`src/rtl/ca_stack_pkg.sv`:
```
// ca_stack_pkg: shared widths and types for the return-address stack and its controller
package ca_stack_pkg;
    localparam int ADDR_W = 12;
    localparam int DEPTH  = 8;
    localparam int CNT_W  = $clog2(DEPTH + 1);
    localparam int PTR_W  = $clog2(DEPTH);

    typedef enum logic [2:0] {IDLE, PUSH, POP, WAIT, RESP} stk_state_t;
    typedef logic [ADDR_W-1:0] ret_addr_t;
endpackage

```
`src/rtl/ret_stack_ctrl.sv`:
```
// ret_stack_ctrl: serves call/ret requests against an external LIFO stack,
// tracking occupancy and sticky overflow/underflow errors; all outputs registered
module ret_stack_ctrl
    import ca_stack_pkg::*;
(
    input  logic             clk,
    input  logic             rst,
    input  logic             call_valid,
    input  ret_addr_t        call_addr,
    input  logic             ret_valid,
    input  logic             err_clr,
    output logic             ready,
    output logic             ret_addr_valid,
    output ret_addr_t        ret_addr,
    output logic [CNT_W-1:0] count,
    output logic             err_overflow,
    output logic             err_underflow,
    output ret_addr_t        stk_in,
    output logic             stk_push,
    output logic             stk_pop,
    input  ret_addr_t        stk_out
);
    stk_state_t state;

    always_ff @(posedge clk or posedge rst)
        if (rst) begin
            state          <= IDLE;
            ready          <= 1'b1;
            ret_addr_valid <= 1'b0;
            ret_addr       <= '0;
            count          <= '0;
            err_overflow   <= 1'b0;
            err_underflow  <= 1'b0;
            stk_in         <= '0;
            stk_push       <= 1'b0;
            stk_pop        <= 1'b0;
        end else begin
            stk_push       <= 1'b0;
            stk_pop        <= 1'b0;
            ret_addr_valid <= 1'b0;
            if (err_clr) begin
                err_overflow  <= 1'b0;
                err_underflow <= 1'b0;
            end
            // error sets below come after the clear so a coincident new error wins
            case (state)
                IDLE:
                    if (ready && ret_valid) begin
                        ready <= 1'b0;
                        if (count == '0) begin
                            ret_addr       <= '0;
                            ret_addr_valid <= 1'b1;
                            err_underflow  <= 1'b1;
                            state          <= RESP;
                        end else begin
                            stk_pop <= 1'b1;
                            state   <= POP;
                        end
                    end else if (ready && call_valid) begin
                        if (count == CNT_W'(DEPTH)) begin
                            err_overflow <= 1'b1;
                        end else begin
                            ready    <= 1'b0;
                            stk_in   <= call_addr;
                            stk_push <= 1'b1;
                            state    <= PUSH;
                        end
                    end
                PUSH: begin
                    count <= count + 1'b1;
                    ready <= 1'b1;
                    state <= IDLE;
                end
                POP: begin
                    count <= count - 1'b1;
                    state <= WAIT;
                end
                WAIT: begin
                    ret_addr       <= stk_out;
                    ret_addr_valid <= 1'b1;
                    state          <= RESP;
                end
                RESP: begin
                    ready <= 1'b1;
                    state <= IDLE;
                end
                default: begin
                    ready <= 1'b1;
                    state <= IDLE;
                end
            endcase
        end
endmodule

```
`config.mk`:
```
export PLATFORM = asap7
export DESIGN_NAME = ret_stack_ctrl
export DESIGN_NICKNAME = d
export VERILOG_FILES = /design/src/rtl/ca_stack_pkg.sv /design/src/rtl/ret_stack_ctrl.sv
export SDC_FILE = /design/constraint.sdc
export NUM_CORES = 1
export LEC_CHECK = 0
export BUFFER_PORTS_ARGS = -buffer_cell BUFx2_ASAP7_75t_R
export CORE_MARGIN = 1.2
export CORE_UTILIZATION = 52
export CORNER = TC
export CTS_CLUSTER_DIAMETER = 15
export DETAILED_ROUTE_END_ITERATION = 16
export GPL_ROUTABILITY_DRIVEN = 0
export PLACE_DENSITY = 0.81
export SYNTH_ARGS = -nofsm -noshare
export SYNTH_HDL_FRONTEND = slang
export SYNTH_SLANG_ARGS = --single-unit
```
`constraint.sdc`:
```
# times in ps, capacitances in fF
create_clock -name clk -period 380 [get_ports clk]
set_clock_uncertainty 20 [all_clocks]
set_input_delay 19 -clock clk [delete_from_list [all_inputs] [get_ports clk]]
set_output_delay 19 -clock clk [all_outputs]
set_load 0.5 [all_outputs]
```
## Word level (Yosys, flattened, before mapping)

Index checks and enable logic that the tools add are counted.

| storage, ports and cells | value |
|---|---|
| RAM bits | 0 |
| word-level logic and storage cells | 66 |
| ROM bits | 0 |
| memories | 0 |
| bits of input ports | 29 |
| output and inout bits | 34 |
| bits in latches | 0 |
| register bits | 37 |

| cells by class | value |
|---|---|
| $add $sub $neg | 2 |
| reduce and logical (&&, ||, !) cells | 11 |
| eq/ne operators | 8 |
| shift-type cells | 0 |
| divide/modulo/power cells | 0 |
| $lt $le $gt $ge | 0 |
| multipliers | 0 |
| muxes and demuxes | 32 |
| bitwise operators | 3 |

Operators by type and width:

| kind | count |
|---|---|
| $mux 12 | 2 |
| $pmux 12 s2 | 1 |
| $mux 1 | 21 |
| $mux 3 | 4 |
| $pmux 3 s3 | 1 |
| $pmux 4 s2 | 1 |
| $eq 3x2->1 const B | 2 |
| $ne 3x3->1 const B | 2 |
| $reduce_and 3->1 | 2 |
| $add 4x1->4 const B | 1 |
| $eq 4x4->1 const B | 1 |
| $logic_not 4->1 | 1 |
| $ne 2x2->1 const B | 2 |
| $pmux 1 s2 | 2 |
| $reduce_and 4->1 | 1 |
| $reduce_bool 2->1 | 2 |
| $sub 4x1->4 const B | 1 |
| $eq 3x1->1 const B | 1 |
| $logic_not 3->1 | 1 |
| $not 1->1 | 3 |
| $logic_and 1x1->1 | 2 |
| $reduce_and 2->1 | 1 |
| $reduce_or 2->1 | 1 |

## Depth between registers and ports, before layout

Gate-level depths: netlist of run 1.

| logic depth | value |
|---|---|
| depth after elaboration | 5 |
| gate-level depth with buffers | 7 |
| gate-level depth less buffers | 7 |

## Least setup slack after synthesis of run 1

OpenSTA, ideal clock, no wires.

| path | value |
|---|---|
| path type | reg-to-reg |
| start | register state[1] |
| end | register count[2] |
| stages on the path, launching flop included | 8 |
| path buffers | 0 |
| arrival | 243.7 ps |
| clock period less this slack | 282.6 ps |
| path slack | 97.4 ps |
| cell sequence | DFFASRHQNx1 INVx1 AND3x1 FAx1 INVx1 OR3x1 AO21x1 XNOR2x2 |

| between the ends | value |
|---|---|
| word-level cells in the longest chain between the ends | 2 |

Ends and longest elaborated chain:

| item | RTL line | source |
|---|---|---|
| start: declaration | ret_stack_ctrl.sv:23 | `stk_state_t state;` |
| start signal: assignment | ret_stack_ctrl.sv:27 | `state <= IDLE;` |
| start signal: assignment | ret_stack_ctrl.sv:54 | `state <= RESP;` |
| start signal: assignment | ret_stack_ctrl.sv:57 | `state <= POP;` |
| $eq 3x2->1 / $eq 3x1->1 (equally long branches) | ret_stack_ctrl.sv:46 | `case (state)` |
| $pmux 4 s2 / $reduce_bool 2->1 (equally long branches) | - |  |
| end signal: assignment | ret_stack_ctrl.sv:70 | `count <= count + 1'b1;` |
| end signal: assignment | ret_stack_ctrl.sv:75 | `count <= count - 1'b1;` |
| end: declaration | ret_stack_ctrl.sv:15 | `output logic [CNT_W-1:0] count,` |

Several ways; a longest one is shown, not always the timed one.
A chain may end at the register's enable or synchronous reset.

## Final worst setup path of run 1

| path | value |
|---|---|
| start | register count[0] |
| end | register stk_in[8] |

| between the ends | value |
|---|---|
| word-level cells in the longest chain between the ends | 3 |

Ends and longest elaborated chain:

| item | RTL line | source |
|---|---|---|
| $eq 4x4->1 | ret_stack_ctrl.sv:60 | `if (count == CNT_W'(DEPTH)) begin` |
| $not 1->1 (no source line) | - |  |
| $reduce_and 4->1 (no source line) | - |  |
| end signal: assignment | ret_stack_ctrl.sv:64 | `stk_in <= call_addr;` |
| end: declaration | ret_stack_ctrl.sv:18 | `output ret_addr_t stk_in,` |

Every way passes these cells.

==> results of run 1 <==
==> path summary, 6_finish.rpt <==
check / slack (ps) / from / end
max: 58 / count[0] / stk_in[8]
min: 2 / err_clr / err_overflow
max reg2reg: 58 / count[0] / stk_in[8]
min reg2reg: 50 / err_overflow / err_overflow
max in group asynchronous: 284 / rst / count[1]
min in group asynchronous: 3 / rst / count[2]
==> registers in the layout (all words and copies together) (netlist names) <==
register and flops:
state 3, stk_push 1, err_overflow 1, ready 1
err_underflow 1, ret_addr_valid 1, stk_in 12, ret_addr 12
stk_pop 1, count 4
==> area by class of cell <==
cell class	count	area, um2
inverters	43	1.88
clock buffers	7	0.612
well taps	50	1.46
tie cells	37	1.62
fillers	200	7.46
repair buffers	147	10.7
flip-flops and latches	37	14.0
multi-input cells	85	8.85
==> routing by layer <==
layer	global-route usage [%]	share of wire [%]	vias up	wire [um]
M4	4.12	12	29	76
M2	17.2	31	1229	195
M6	0	0	0	0
M7	0	0	-	0
M1	-	-	885	-
M5	3.08	4.2	0	26
M3	19.0	52	192	323
==> cell usage after synthesis <==
master | n | area (um2)
OR5x1_ASAP7_75t_R | 1 | 0.117
NAND2x1_ASAP7_75t_R | 5 | 0.437
BUFx2_ASAP7_75t_R | 5 | 0.365
FAx1_ASAP7_75t_R | 1 | 0.204
OR2x2_ASAP7_75t_R | 1 | 0.0875
AO21x1_ASAP7_75t_R | 16 | 1.40
BUFx3_ASAP7_75t_R | 1 | 0.0875
AO32x1_ASAP7_75t_R | 12 | 1.40
OA21x2_ASAP7_75t_R | 14 | 1.43
OR4x2_ASAP7_75t_R | 1 | 0.117
TIEHIx1_ASAP7_75t_R | 1 | 0.0437
AND5x1_ASAP7_75t_R | 1 | 0.117
AND2x2_ASAP7_75t_R | 2 | 0.175
AND3x4_ASAP7_75t_R | 1 | 0.204
XOR2x2_ASAP7_75t_R | 1 | 0.160
OAI21x1_ASAP7_75t_R | 2 | 0.233
AND3x1_ASAP7_75t_R | 4 | 0.350
NAND3x1_ASAP7_75t_R | 1 | 0.160
XNOR2x2_ASAP7_75t_R | 3 | 0.481
OA211x2_ASAP7_75t_R | 2 | 0.233
DFFASRHQNx1_ASAP7_75t_R | 37 | 14.0
AO221x1_ASAP7_75t_R | 1 | 0.146
INVx1_ASAP7_75t_R | 43 | 1.88
OR3x1_ASAP7_75t_R | 3 | 0.262
NOR2x1_ASAP7_75t_R | 13 | 1.14
BUFx6f_ASAP7_75t_R | 1 | 0.146
==> worst register-to-register path, stage by stage, from the launching register on <==
cell                     delay, ps
DFFASRHQNx1_ASAP7_75t_R         81
NAND3x1_ASAP7_75t_R             27
OA211x2_ASAP7_75t_R             61
NAND2x1_ASAP7_75t_R             61
OA21x2_ASAP7_75t_R              40
BUFx2_ASAP7_75t_R               18
==> timing repair <==
action | in CTS | in global routing
hold buffers | 80 | 3
endpoints found under the hold margin | 35 | 3
endpoints found under the setup margin | 0 | 0
==> power groups by stage <==
stage / Sequential (mW) / Combinational, mW / Clock [mW]
2_1_floorplan: 0.215 / 0.200 / 0
3_3_place_gp: 0.218 / 0.266 / 0
3_5_place_dp: 0.219 / 0.270 / 0
4_1_cts: 0.216 / 0.318 / 0.0602
5_1_grt: 0.219 / 0.340 / 0.0626
6_report: 0.216 / 0.324 / 0.0593
==> cells by family after synthesis <==
family / Yosys count
adder cells (fa/ha/maj): 1
flip-flops: 37
buffers and inverters: 50
AND/OR/NAND/NOR: 33
other: 1
XOR/XNOR: 4
AO/OA/AOI/OAI: 47
==> impl_metrics.sql, run 1 <==
INSERT INTO impl_metrics (metric_group, metric, value, unit) VALUES
('outcome', 'status', 'complete, no violations', ''),
('worst_setup_path', 'cp.arrival', '338', 'ps'),
('worst_setup_path', 'timing.critical_path.cells', 'NAND3x1 -> OA211x2 -> NAND2x1 -> OA21x2 -> BUFx2', ''),
('power_and_ir_drop', 'netSwitchingPower', '0.208', 'mW'),
('worst_setup_path', 'critPathTopFamily', 'compound AO/OA/AOI/OAI gates', ''),
('synth', 'syn-instance-count', '173', ''),
('synth', 'ys_warn_count', '1', ''),
('sta', 'post-route-worst-setup-slack', '58.4', 'ps'),
('detailed_routing', 'number_of_detailed_route_iterations_in_the_first_pass', '4', ''),
('synth', 'xor_xnor_share_of_the_synthesized_area', '2.53', '%'),
('worst_setup_path', 'worstPathBufferInverterCount', '1', ''),
('synth', 'synth-compound-area-share', '19.1', '%'),
('sta', 'final_period_minus_worst_setup_slack', '322', 'ps'),
('detailed_routing', 'vias', '2335', ''),
('die', 'die_area', '88.1', 'um2'),
('worst_setup_path', 'crit_slowest_cell', 'DFFASRHQNx1_ASAP7_75t_R', ''),
('worst_setup_path', 'worst-path-stages', '5', ''),
('final_layout', 'finish.utilization', '84.0', '%'),
('clock_tree', 'cts-root-buf', 'BUFx2_ASAP7_75t_R', ''),
('power_and_ir_drop', 'seqPwrFrac', '36.1', '%'),
('power_and_ir_drop', 'p_leak', '26.0', 'nW'),
('synth', 'synth_simple_gate_area_share', '12.5', '%'),
('power_and_ir_drop', 'ir_drop', '3620', 'uV'),
('global_route', 'first_global_vias', '2178', ''),
('power_and_ir_drop', 'power.total', '0.599', 'mW'),
('die', 'placementRows', '25', ''),
('sta', 'maxClockFrequency', '3110', 'MHz'),
('synth', 'avgSynthCellArea', '0.147', 'um2'),
('clock_tree', 'cts.repair_timing.setup_buffer_count', '0', ''),
('clock_tree', 'insertion_delay', '50', 'ps'),
('final_layout', 'layout.cells.most_common', 'BUFx2_ASAP7_75t_R', ''),
('placed_design', 'buffer_ports.inserted', '62', ''),
('synth', 'yosysSeqAreaShare', '55.2', '%'),
('clock_tree', 'tritoncts', 'built', ''),
('die', 'floorplan.die.height', '9.39', 'um'),
('sta', 'timing.setup.tns', '0', 'ps'),
('final_layout', 'final_cell_mix', 'BUFx2_ASAP7_75t_R (151), INVx1_ASAP7_75t_R (43), DFFASRHQNx1_ASAP7_75t_R (37), TIEHIx1_ASAP7_75t_R (37), AO21x1_ASAP7_75t_R (16)', ''),
('final_layout', 'drive_gt1_share', '50.3', '%'),
('global_route', 'grt.total_usage', '8.93', '%'),
('global_route', 'grt_pass1_wl', '1010', 'um'),
('sta', 'fin_hold_ws', '2.04', 'ps'),
('worst_hold_path', 'min-delay-path-class', 'in -> reg', ''),
('sta', 'period_share', '84.6', '%'),
('sta', 'slew_viol_final', '0', ''),
('detailed_routing', 'post_drt_wl_per_cell', '1.53', 'um'),
('worst_setup_path', 'worst_path_required_time', '396', 'ps'),
('power_and_ir_drop', 'power.internal', '0.391', 'mW'),
('worst_setup_path', 'crit_path_end_kind', 'flop', ''),
('sta', 'rsz0062_at_grt', 'no', ''),
('worst_setup_path', 'crit_type', 'reg -> reg', ''),
('sta', 'setup_viol', '0', ''),
('flow_run', 'max_cap_viol_count', '0', ''),
('placed_design', 'place_ws', '80.0', 'ps'),
('clock_tree', 'clkSlewWorstSetupHoldPaths', '32', 'ps'),
('clock_tree', 'htree_num_levels', '2', ''),
('die', 'io_pins', '63', ''),
('clock_tree', 'cts_buffers', '5', ''),
('worst_setup_path', 'ff2ff_path_depth', '5', ''),
('die', 'core_area', '46.7', 'um2'),
('synth', 'synthAdderAreaFrac', '0.804', '%'),
('clock_tree', 'cts_num_sinks', '37', ''),
('final_layout', 'antenna_cells', '0', ''),
('global_route', 'grt_max_degree', '33', ''),
('synth', 'post_synth_num_cell_types', '26', ''),
('clock_tree', 'post_cts.resized_instances', '0', ''),
('placed_design', 'placed_cell_area', '32.5', 'um2'),
('final_layout', 'synthToLayoutAreaGrowth', '54.3', '%'),
('die', 'initial_core_util', '54.4', '%'),
('detailed_routing', 'drt.antenna.violating_nets', '0', ''),
('final_layout', 'final_cell_count_no_fill', '406', ''),
('worst_hold_path', 'holdPathStages', '5', '');
No activity file was read; power rests on OpenSTA's default activity.
==> run 2: changes to the inputs <==
Settings changed: CORE_UTILIZATION 52 to 47, PLACE_DENSITY 0.81 to 0.78.
Clock period 380 ps to 260 ps, I/O delays scaled along.
==> run 2 against run 1 <==
  * First-iteration DRC count increased by 130%
  * Combinational power is 63% higher
  * Total power increased by 55%
  * Utilization fell by 0.70 points
  * Via count is 8.6% higher
  * The flow now finishes with violations (setup timing)
  * Critical path type unchanged
  * Non-clock buffer count is 26 higher
  * Register-to-register slack got worse by 69 ps
  * Routed wire length rose by 18%
  * Critical endpoint is now count[2]
  * Flip-flop and latch count unchanged
  * Global-route usage rose by 0.35 points
==> impl_metrics.sql, run 2 (synthesis gave the netlist of run 1 again) <==
INSERT INTO impl_metrics (metric_group, metric, value, unit) VALUES
('clock_tree', 'cts_buffers', '5', ''),
('worst_setup_path', 'cp.arrival', '287', 'ps'),
('worst_setup_path', 'crit_type', 'reg -> reg', ''),
('worst_setup_path', 'worstPathBufferInverterCount', '2', ''),
('global_route', 'global_route.overflow_total', '0', ''),
('clock_tree', 'htree_num_levels', '2', ''),
('clock_tree', 'insertion_delay', '52', 'ps'),
('power_and_ir_drop', 'power.total', '0.929', 'mW'),
('sta', 'worst_slew_pin_slew', '52.7', 'ps'),
('detailed_routing', 'number_of_detailed_route_iterations_in_the_first_pass', '4', ''),
('clock_tree', 'clkSlewWorstSetupHoldPaths', '33', 'ps'),
('power_and_ir_drop', 'power_per_cell_area', '21800', 'nW/um2'),
('final_layout', 'final_cell_mix', 'BUFx2_ASAP7_75t_R (154), INVx1_ASAP7_75t_R (41), DFFASRHQNx1_ASAP7_75t_R (37), TIEHIx1_ASAP7_75t_R (37), BUFx3_ASAP7_75t_R (18)', ''),
('die', 'die_area', '95.1', 'um2'),
('clock_tree', 'cts_num_sinks', '37', ''),
('placed_design', 'buffer_ports.inserted', '62', ''),
('detailed_routing', 'post_drt_wl_per_cell', '1.68', 'um'),
('detailed_routing', 'detail_route.wirelength', '733', 'um'),
('sta', 'timing.setup.tns', '-28.1', 'ps'),
('detailed_routing', 'drcViolationCount', '0', ''),
('sta', 'maxClockFrequency', '3700', 'MHz'),
('sta', 'rsz0062_at_grt', 'yes', ''),
('die', 'floorplan.die.height', '9.75', 'um'),
('sta', 'period_share', '104', '%'),
('placed_design', 'post-dp-hpwl', '422', 'um'),
('detailed_routing', 'drt_iter0_drc', '62', ''),
('flow_run', 'max_cap_viol_count', '0', ''),
('final_layout', 'final_nets', '414', ''),
('worst_setup_path', 'worst_path_required_time', '277', 'ps'),
('die', 'placementRows', '26', ''),
('global_route', 'grt_max_degree', '26', ''),
('final_layout', 'final_design_area_no_fill', '42.6', 'um2'),
('worst_setup_path', 'crit_path_start_kind', 'flop', ''),
('die', 'core_area', '51.2', 'um2'),
('sta', 'setup_viol', '9', ''),
('power_and_ir_drop', 'p_leak', '31.1', 'nW'),
('clock_tree', 'cts-root-to-sink-buffers', '2', ''),
('final_layout', 'layout.cells.most_common', 'BUFx2_ASAP7_75t_R', ''),
('worst_setup_path', 'crit_slowest_cell', 'DFFASRHQNx1_ASAP7_75t_R', ''),
('final_layout', 'largest_registers', 'ret_addr: 12 flops, stk_in: 12 flops, count: 4 flops', ''),
('worst_setup_path', 'critPathTopFamily', 'flip-flops', ''),
('global_route', 'grt_pass1_wl', '1130', 'um'),
('sta', 'fin_hold_ws', '4.25', 'ps'),
('sta', 'final_period_minus_worst_setup_slack', '270', 'ps'),
('die', 'initial_core_util', '49.6', '%'),
('final_layout', 'drive_gt1_share', '55.3', '%'),
('detailed_routing', 'drt.antenna.violating_nets', '0', ''),
('outcome', 'status', 'complete, but fails checks', ''),
('global_route', 'first_global_vias', '2326', ''),
('sta', 'slew_viol_final', '0', ''),
('clock_tree', 'tritoncts', 'built', ''),
('detailed_routing', 'drt-vias-per-instance', '5.80', ''),
('placed_design', 'post-place-cells', '332', ''),
('detailed_routing', 'vias', '2535', ''),
('power_and_ir_drop', 'ir_drop', '6880', 'uV'),
('final_layout', 'synthToLayoutAreaGrowth', '67.9', '%'),
('final_layout', 'antenna_cells', '0', ''),
('die', 'io_pins', '63', ''),
('worst_setup_path', 'critPathMaxFanout', '2', ''),
('sta', 'finalHoldViolations', '0', ''),
('sta', 'slew-limit-headroom', '83.5', '%'),
('outcome', 'violations_in_the_final_reports', 'setup timing', ''),
('worst_setup_path', 'crit_path_end_kind', 'flop', ''),
('final_layout', 'final_cell_count_no_fill', '437', ''),
('clock_tree', 'cts-root-buf', 'BUFx2_ASAP7_75t_R', ''),
('worst_hold_path', 'min-delay-path-class', 'in -> reg', ''),
('global_route', 'grt.total_usage', '9.28', '%'),
('worst_setup_path', 'timing.critical_path.cells', 'INVx2 -> AND3x4 -> FAx1 -> INVx1 -> OR3x1 -> AO21x1 -> XNOR2x2', ''),
('placed_design', 'placed_cell_area', '34.0', 'um2'),
('sta', 'post-route-worst-setup-slack', '-10.4', 'ps'),
('die', 'chipWidth', '9.75', 'um'),
('worst_setup_path', 'timing.critical_path.slowest_cell_delay', '72', 'ps');
[run 2: metal layers]
| metal | routed length, um | track usage, % | vias up |
|---|---|---|---|
| M1 | - | - | 946 |
| M2 | 223 | 18.1 | 1342 |
| M3 | 395 | 20.2 | 217 |
| M4 | 84 | 2.81 | 30 |
| M5 | 30 | 3.78 | 0 |
| M6 | 0 | 0 | 0 |
| M7 | 0 | 0 | - |
[run 2: final timing paths]
path / start / endpoint / depth (start not counted) / slack [ps]
worst max-delay path: state[1] / count[2] / 7 / -10
worst min-delay path: call_valid / ready / 5 / 4
worst max register to register: state[1] / count[2] / 7 / -10
worst min register to register: err_underflow / err_underflow / 1 / 36
max in group asynchronous: rst / count[2] / 7 / 151
min in group asynchronous: rst / ready / 6 / 9
[run 2: cell type report]
cell class | count | area (um2)
flip-flops and latches | 37 | 14.0
fillers | 197 | 8.54
well taps | 52 | 1.52
multi-input cells | 87 | 9.40
clock inverters | 1 | 0.0729
repair buffers | 173 | 13.5
clock buffers | 7 | 0.612
tie cells | 37 | 1.62
inverters | 43 | 1.91
[run 2: power breakdown]
group	switching (mW)	leakage (nW)	internal, mW
clock network	0.0544	0.725	0.0377
registers	0.0475	6.29	0.263
logic	0.225	24.1	0.301
[run 2: what timing repair did]
action,4_1_cts,5_1_grt
gates cloned,1,2
endpoints found under the setup margin,25,24
pin swaps,5,18
hold endpoints to repair,43,0
gates resized for setup,7,8
setup buffers,4,4
hold buffers,86,0
[run 2: per-stage QoR]
step / utilization (%) / worst slack, ps
2_1_floorplan: - / -14.9
3_5_place_dp: 66.4 / -14.4
4_1_cts: 81.4 / -7.29
6_report: 83.3 / -10.4
5_1_grt: 83.3 / -20.1
3_3_place_gp: 66.4 / -5.78
[run 2: tightest hold or removal path, delay by kind of cell]
kind            cells  cell delay (ps)
buf+inv             3               50
compound gates      2               33
==> run 3: changes to the inputs <==
Settings changed: CTS_BUF_LIST from default to BUFx4_ASAP7_75t_R BUFx8_ASAP7_75t_R BUFx16f_ASAP7_75t_R.
==> run 3 against run 2 <==
  * The flow still finishes with violations (setup timing)
  * Combinational power is 8.3% lower
  * Register-to-register slack better by 6 ps
  * Clock power is 18% higher
  * Cell count is 2.1% lower
  * Global-route usage is 0.27 points lower
  * Design area is 2.7% lower
  * First-iteration DRC count is 47% lower
  * Non-clock buffer count is 8 lower
  * Fmax is 2.1% higher
  * Sequential power hardly changed
  * Critical endpoint unchanged
  * Sequential share of layout area is 0.90 points higher
  * Clock-buffer cell count stayed put
==> impl_metrics.sql, run 3 (synthesis gave the netlist of run 1 again) <==
INSERT INTO impl_metrics (metric_group, metric, value, unit) VALUES
('outcome', 'status', 'complete, but fails checks', ''),
('outcome', 'violations_in_the_final_reports', 'setup timing', ''),
('global_route', 'grt_max_degree', '26', ''),
('die', 'io_pins', '63', ''),
('worst_setup_path', 'worst_path_required_time', '279', 'ps'),
('final_layout', 'final_cell_mix', 'BUFx2_ASAP7_75t_R (147), INVx1_ASAP7_75t_R (41), DFFASRHQNx1_ASAP7_75t_R (37), TIEHIx1_ASAP7_75t_R (37), AO21x1_ASAP7_75t_R (16)', ''),
('die', 'core_area', '51.2', 'um2'),
('die', 'placementRows', '26', ''),
('power_and_ir_drop', 'seqPwrFrac', '34.6', '%'),
('die', 'die_area', '95.1', 'um2'),
('placed_design', 'place_ws', '-14.4', 'ps'),
('power_and_ir_drop', 'netSwitchingPower', '0.312', 'mW'),
('global_route', 'grt.total_usage', '9.00', '%'),
('final_layout', 'drive_gt1_share', '54.3', '%'),
('detailed_routing', 'vias', '2427', ''),
('sta', 'timing.setup.tns', '-5.19', 'ps'),
('sta', 'post-route-worst-setup-slack', '-4.93', 'ps'),
('sta', 'worst_slew_pin_slew', '53.8', 'ps'),
('clock_tree', 'htree_num_levels', '2', ''),
('worst_hold_path', 'min_delay_worst_endpoint', 'ret_addr_valid', ''),
('worst_setup_path', 'ff2ff_path_depth', '7', ''),
('die', 'chipWidth', '9.75', 'um'),
('final_layout', 'layout.cells.most_common', 'BUFx2_ASAP7_75t_R', ''),
('sta', 'maxClockFrequency', '3770', 'MHz'),
('global_route', 'global_route.overflow_total', '0', ''),
('clock_tree', 'cts-root-to-sink-buffers', '2', ''),
('worst_setup_path', 'crit_path_start_kind', 'flop', ''),
('detailed_routing', 'number_of_detailed_route_iterations_in_the_first_pass', '4', ''),
('final_layout', 'largest_registers', 'ret_addr: 12 flops, stk_in: 12 flops, count: 4 flops', ''),
('power_and_ir_drop', 'power.switching_fraction', '34.4', '%'),
('power_and_ir_drop', 'ir_drop', '6030', 'uV'),
('power_and_ir_drop', 'clockPowerShare', '12.1', '%'),
('power_and_ir_drop', 'power.internal', '0.594', 'mW'),
('worst_hold_path', 'hold_path.startpoint', 'ret_valid', ''),
('worst_hold_path', 'min-delay-path-class', 'in -> reg', ''),
('clock_tree', 'clkSlewWorstSetupHoldPaths', '22', 'ps'),
('sta', 'finalHoldViolations', '0', ''),
('die', 'initial_core_util', '49.6', '%'),
('worst_setup_path', 'crit_type', 'reg -> reg', ''),
('worst_setup_path', 'cp.arrival', '283', 'ps'),
('sta', 'slew_viol_final', '0', ''),
('global_route', 'first_global_vias', '2333', ''),
('detailed_routing', 'drcViolationCount', '0', ''),
('clock_tree', 'cts_buffers', '5', ''),
('worst_setup_path', 'worst_r2r_setup_slack', '-5', 'ps'),
('clock_tree', 'insertion_delay', '55', 'ps'),
('clock_tree', 'tritoncts', 'built', ''),
('sta', 'period_share', '102', '%'),
('placed_design', 'buffer_ports.inserted', '62', ''),
('flow_run', 'max_cap_viol_count', '0', ''),
('clock_tree', 'cts-root-buf', 'BUFx4_ASAP7_75t_R', ''),
('worst_setup_path', 'crit-reg2reg-launch', 'state[1]', ''),
('sta', 'rsz0062_at_grt', 'yes', ''),
('worst_setup_path', 'crit_path_end_kind', 'flop', ''),
('detailed_routing', 'detail_route.wirelength', '685', 'um'),
('final_layout', 'synthToLayoutAreaGrowth', '63.4', '%'),
('power_and_ir_drop', 'power.total', '0.906', 'mW'),
('global_route', 'grt_pass1_wl', '1100', 'um'),
('worst_setup_path', 'critPathMaxFanout', '3', ''),
('power_and_ir_drop', 'combPwrFrac', '53.3', '%'),
('worst_setup_path', 'worstReg2RegEnd', 'count[2]', ''),
('placed_design', 'post-dp-hpwl', '422', 'um'),
('detailed_routing', 'post_drt_wl_per_cell', '1.60', 'um'),
('power_and_ir_drop', 'p_leak', '29.2', 'nW'),
('detailed_routing', 'drt.antenna.violating_nets', '0', ''),
('power_and_ir_drop', 'power_per_cell_area', '21800', 'nW/um2'),
('detailed_routing', 'drt-vias-per-instance', '5.67', ''),
('sta', 'final_period_minus_worst_setup_slack', '265', 'ps'),
('die', 'floorplan.die.height', '9.75', 'um'),
('sta', 'setup_viol', '2', ''),
('sta', 'slew-limit-headroom', '83.2', '%'),
('final_layout', 'antenna_cells', '0', ''),
('clock_tree', 'cts_num_sinks', '37', ''),
('worst_hold_path', 'holdPathStages', '5', ''),
('detailed_routing', 'drt_iter0_drc', '33', ''),
('final_layout', 'final_nets', '405', '');
run 3: worst max path at each step:
stage,from,to,slack [ps]
after global placement,state[1],stk_in[11],-6
after global routing,state[1],count[2],-14
after floorplan,state[1],count[2],-15
after CTS,state[1],count[2],-7
final,state[1],count[2],-5
after detailed placement,state[1],stk_in[4],-14
run 3: critical path, cell delays in order (launching register included):
cell and delay [ps]:
DFFASRHQNx1_ASAP7_75t_R 71, INVx2_ASAP7_75t_R 14, AND3x2_ASAP7_75t_R 23, FAx1_ASAP7_75t_R 26
INVx1_ASAP7_75t_R 14, OR3x1_ASAP7_75t_R 30, AO21x1_ASAP7_75t_R 22, XNOR2x2_ASAP7_75t_R 28
run 3: stage by stage:
stage	instances	area [um2]	hold slack, ps	util (%)
after global routing	428	41.5	2.62	81.1
after global placement	332	34.0	8.26	66.4
after detailed placement	332	34.0	8.27	66.4
after CTS	427	41.3	2.86	80.7
final	428	41.5	3.39	81.1
after floorplan	209	27.0	-10.4	-
run 3: final cells by class:
type | instances | area [um2]
well taps | 52 | 1.52
multi-input cells | 86 | 9.10
repair buffers | 165 | 12.5
fillers | 217 | 9.68
inverters | 43 | 1.91
flip-flops and latches | 37 | 14.0
clock inverters | 1 | 0.0729
clock buffers | 7 | 0.787
tie cells | 37 | 1.62
run 3: power by group through the flow:
stage	clock (mW)	combinational (mW)	sequential [mW]
after floorplan	0	0.293	0.315
after global placement	0	0.434	0.315
after detailed placement	0	0.439	0.317
final	0.109	0.483	0.313
after CTS	0.111	0.468	0.313
after global routing	0.117	0.508	0.317
run 3: metal layers:
layer  wire (um)  GRT usage, %
M2           220          18.0
M3           353          19.2
M4            81          2.77
M5            29          3.70
M6             0             0
M7             0             0
run 3: timing repair:
| item | CTS | global route |
|---|---|---|
| resized for setup | 2 | 4 |
| cloned | 1 | 0 |
| setup buffers | 1 | 1 |
| hold buffers | 85 | 0 |
| hold endpoints to repair | 42 | 0 |
| endpoints found under the setup margin | 25 | 5 |
| pin swaps | 2 | 6 |
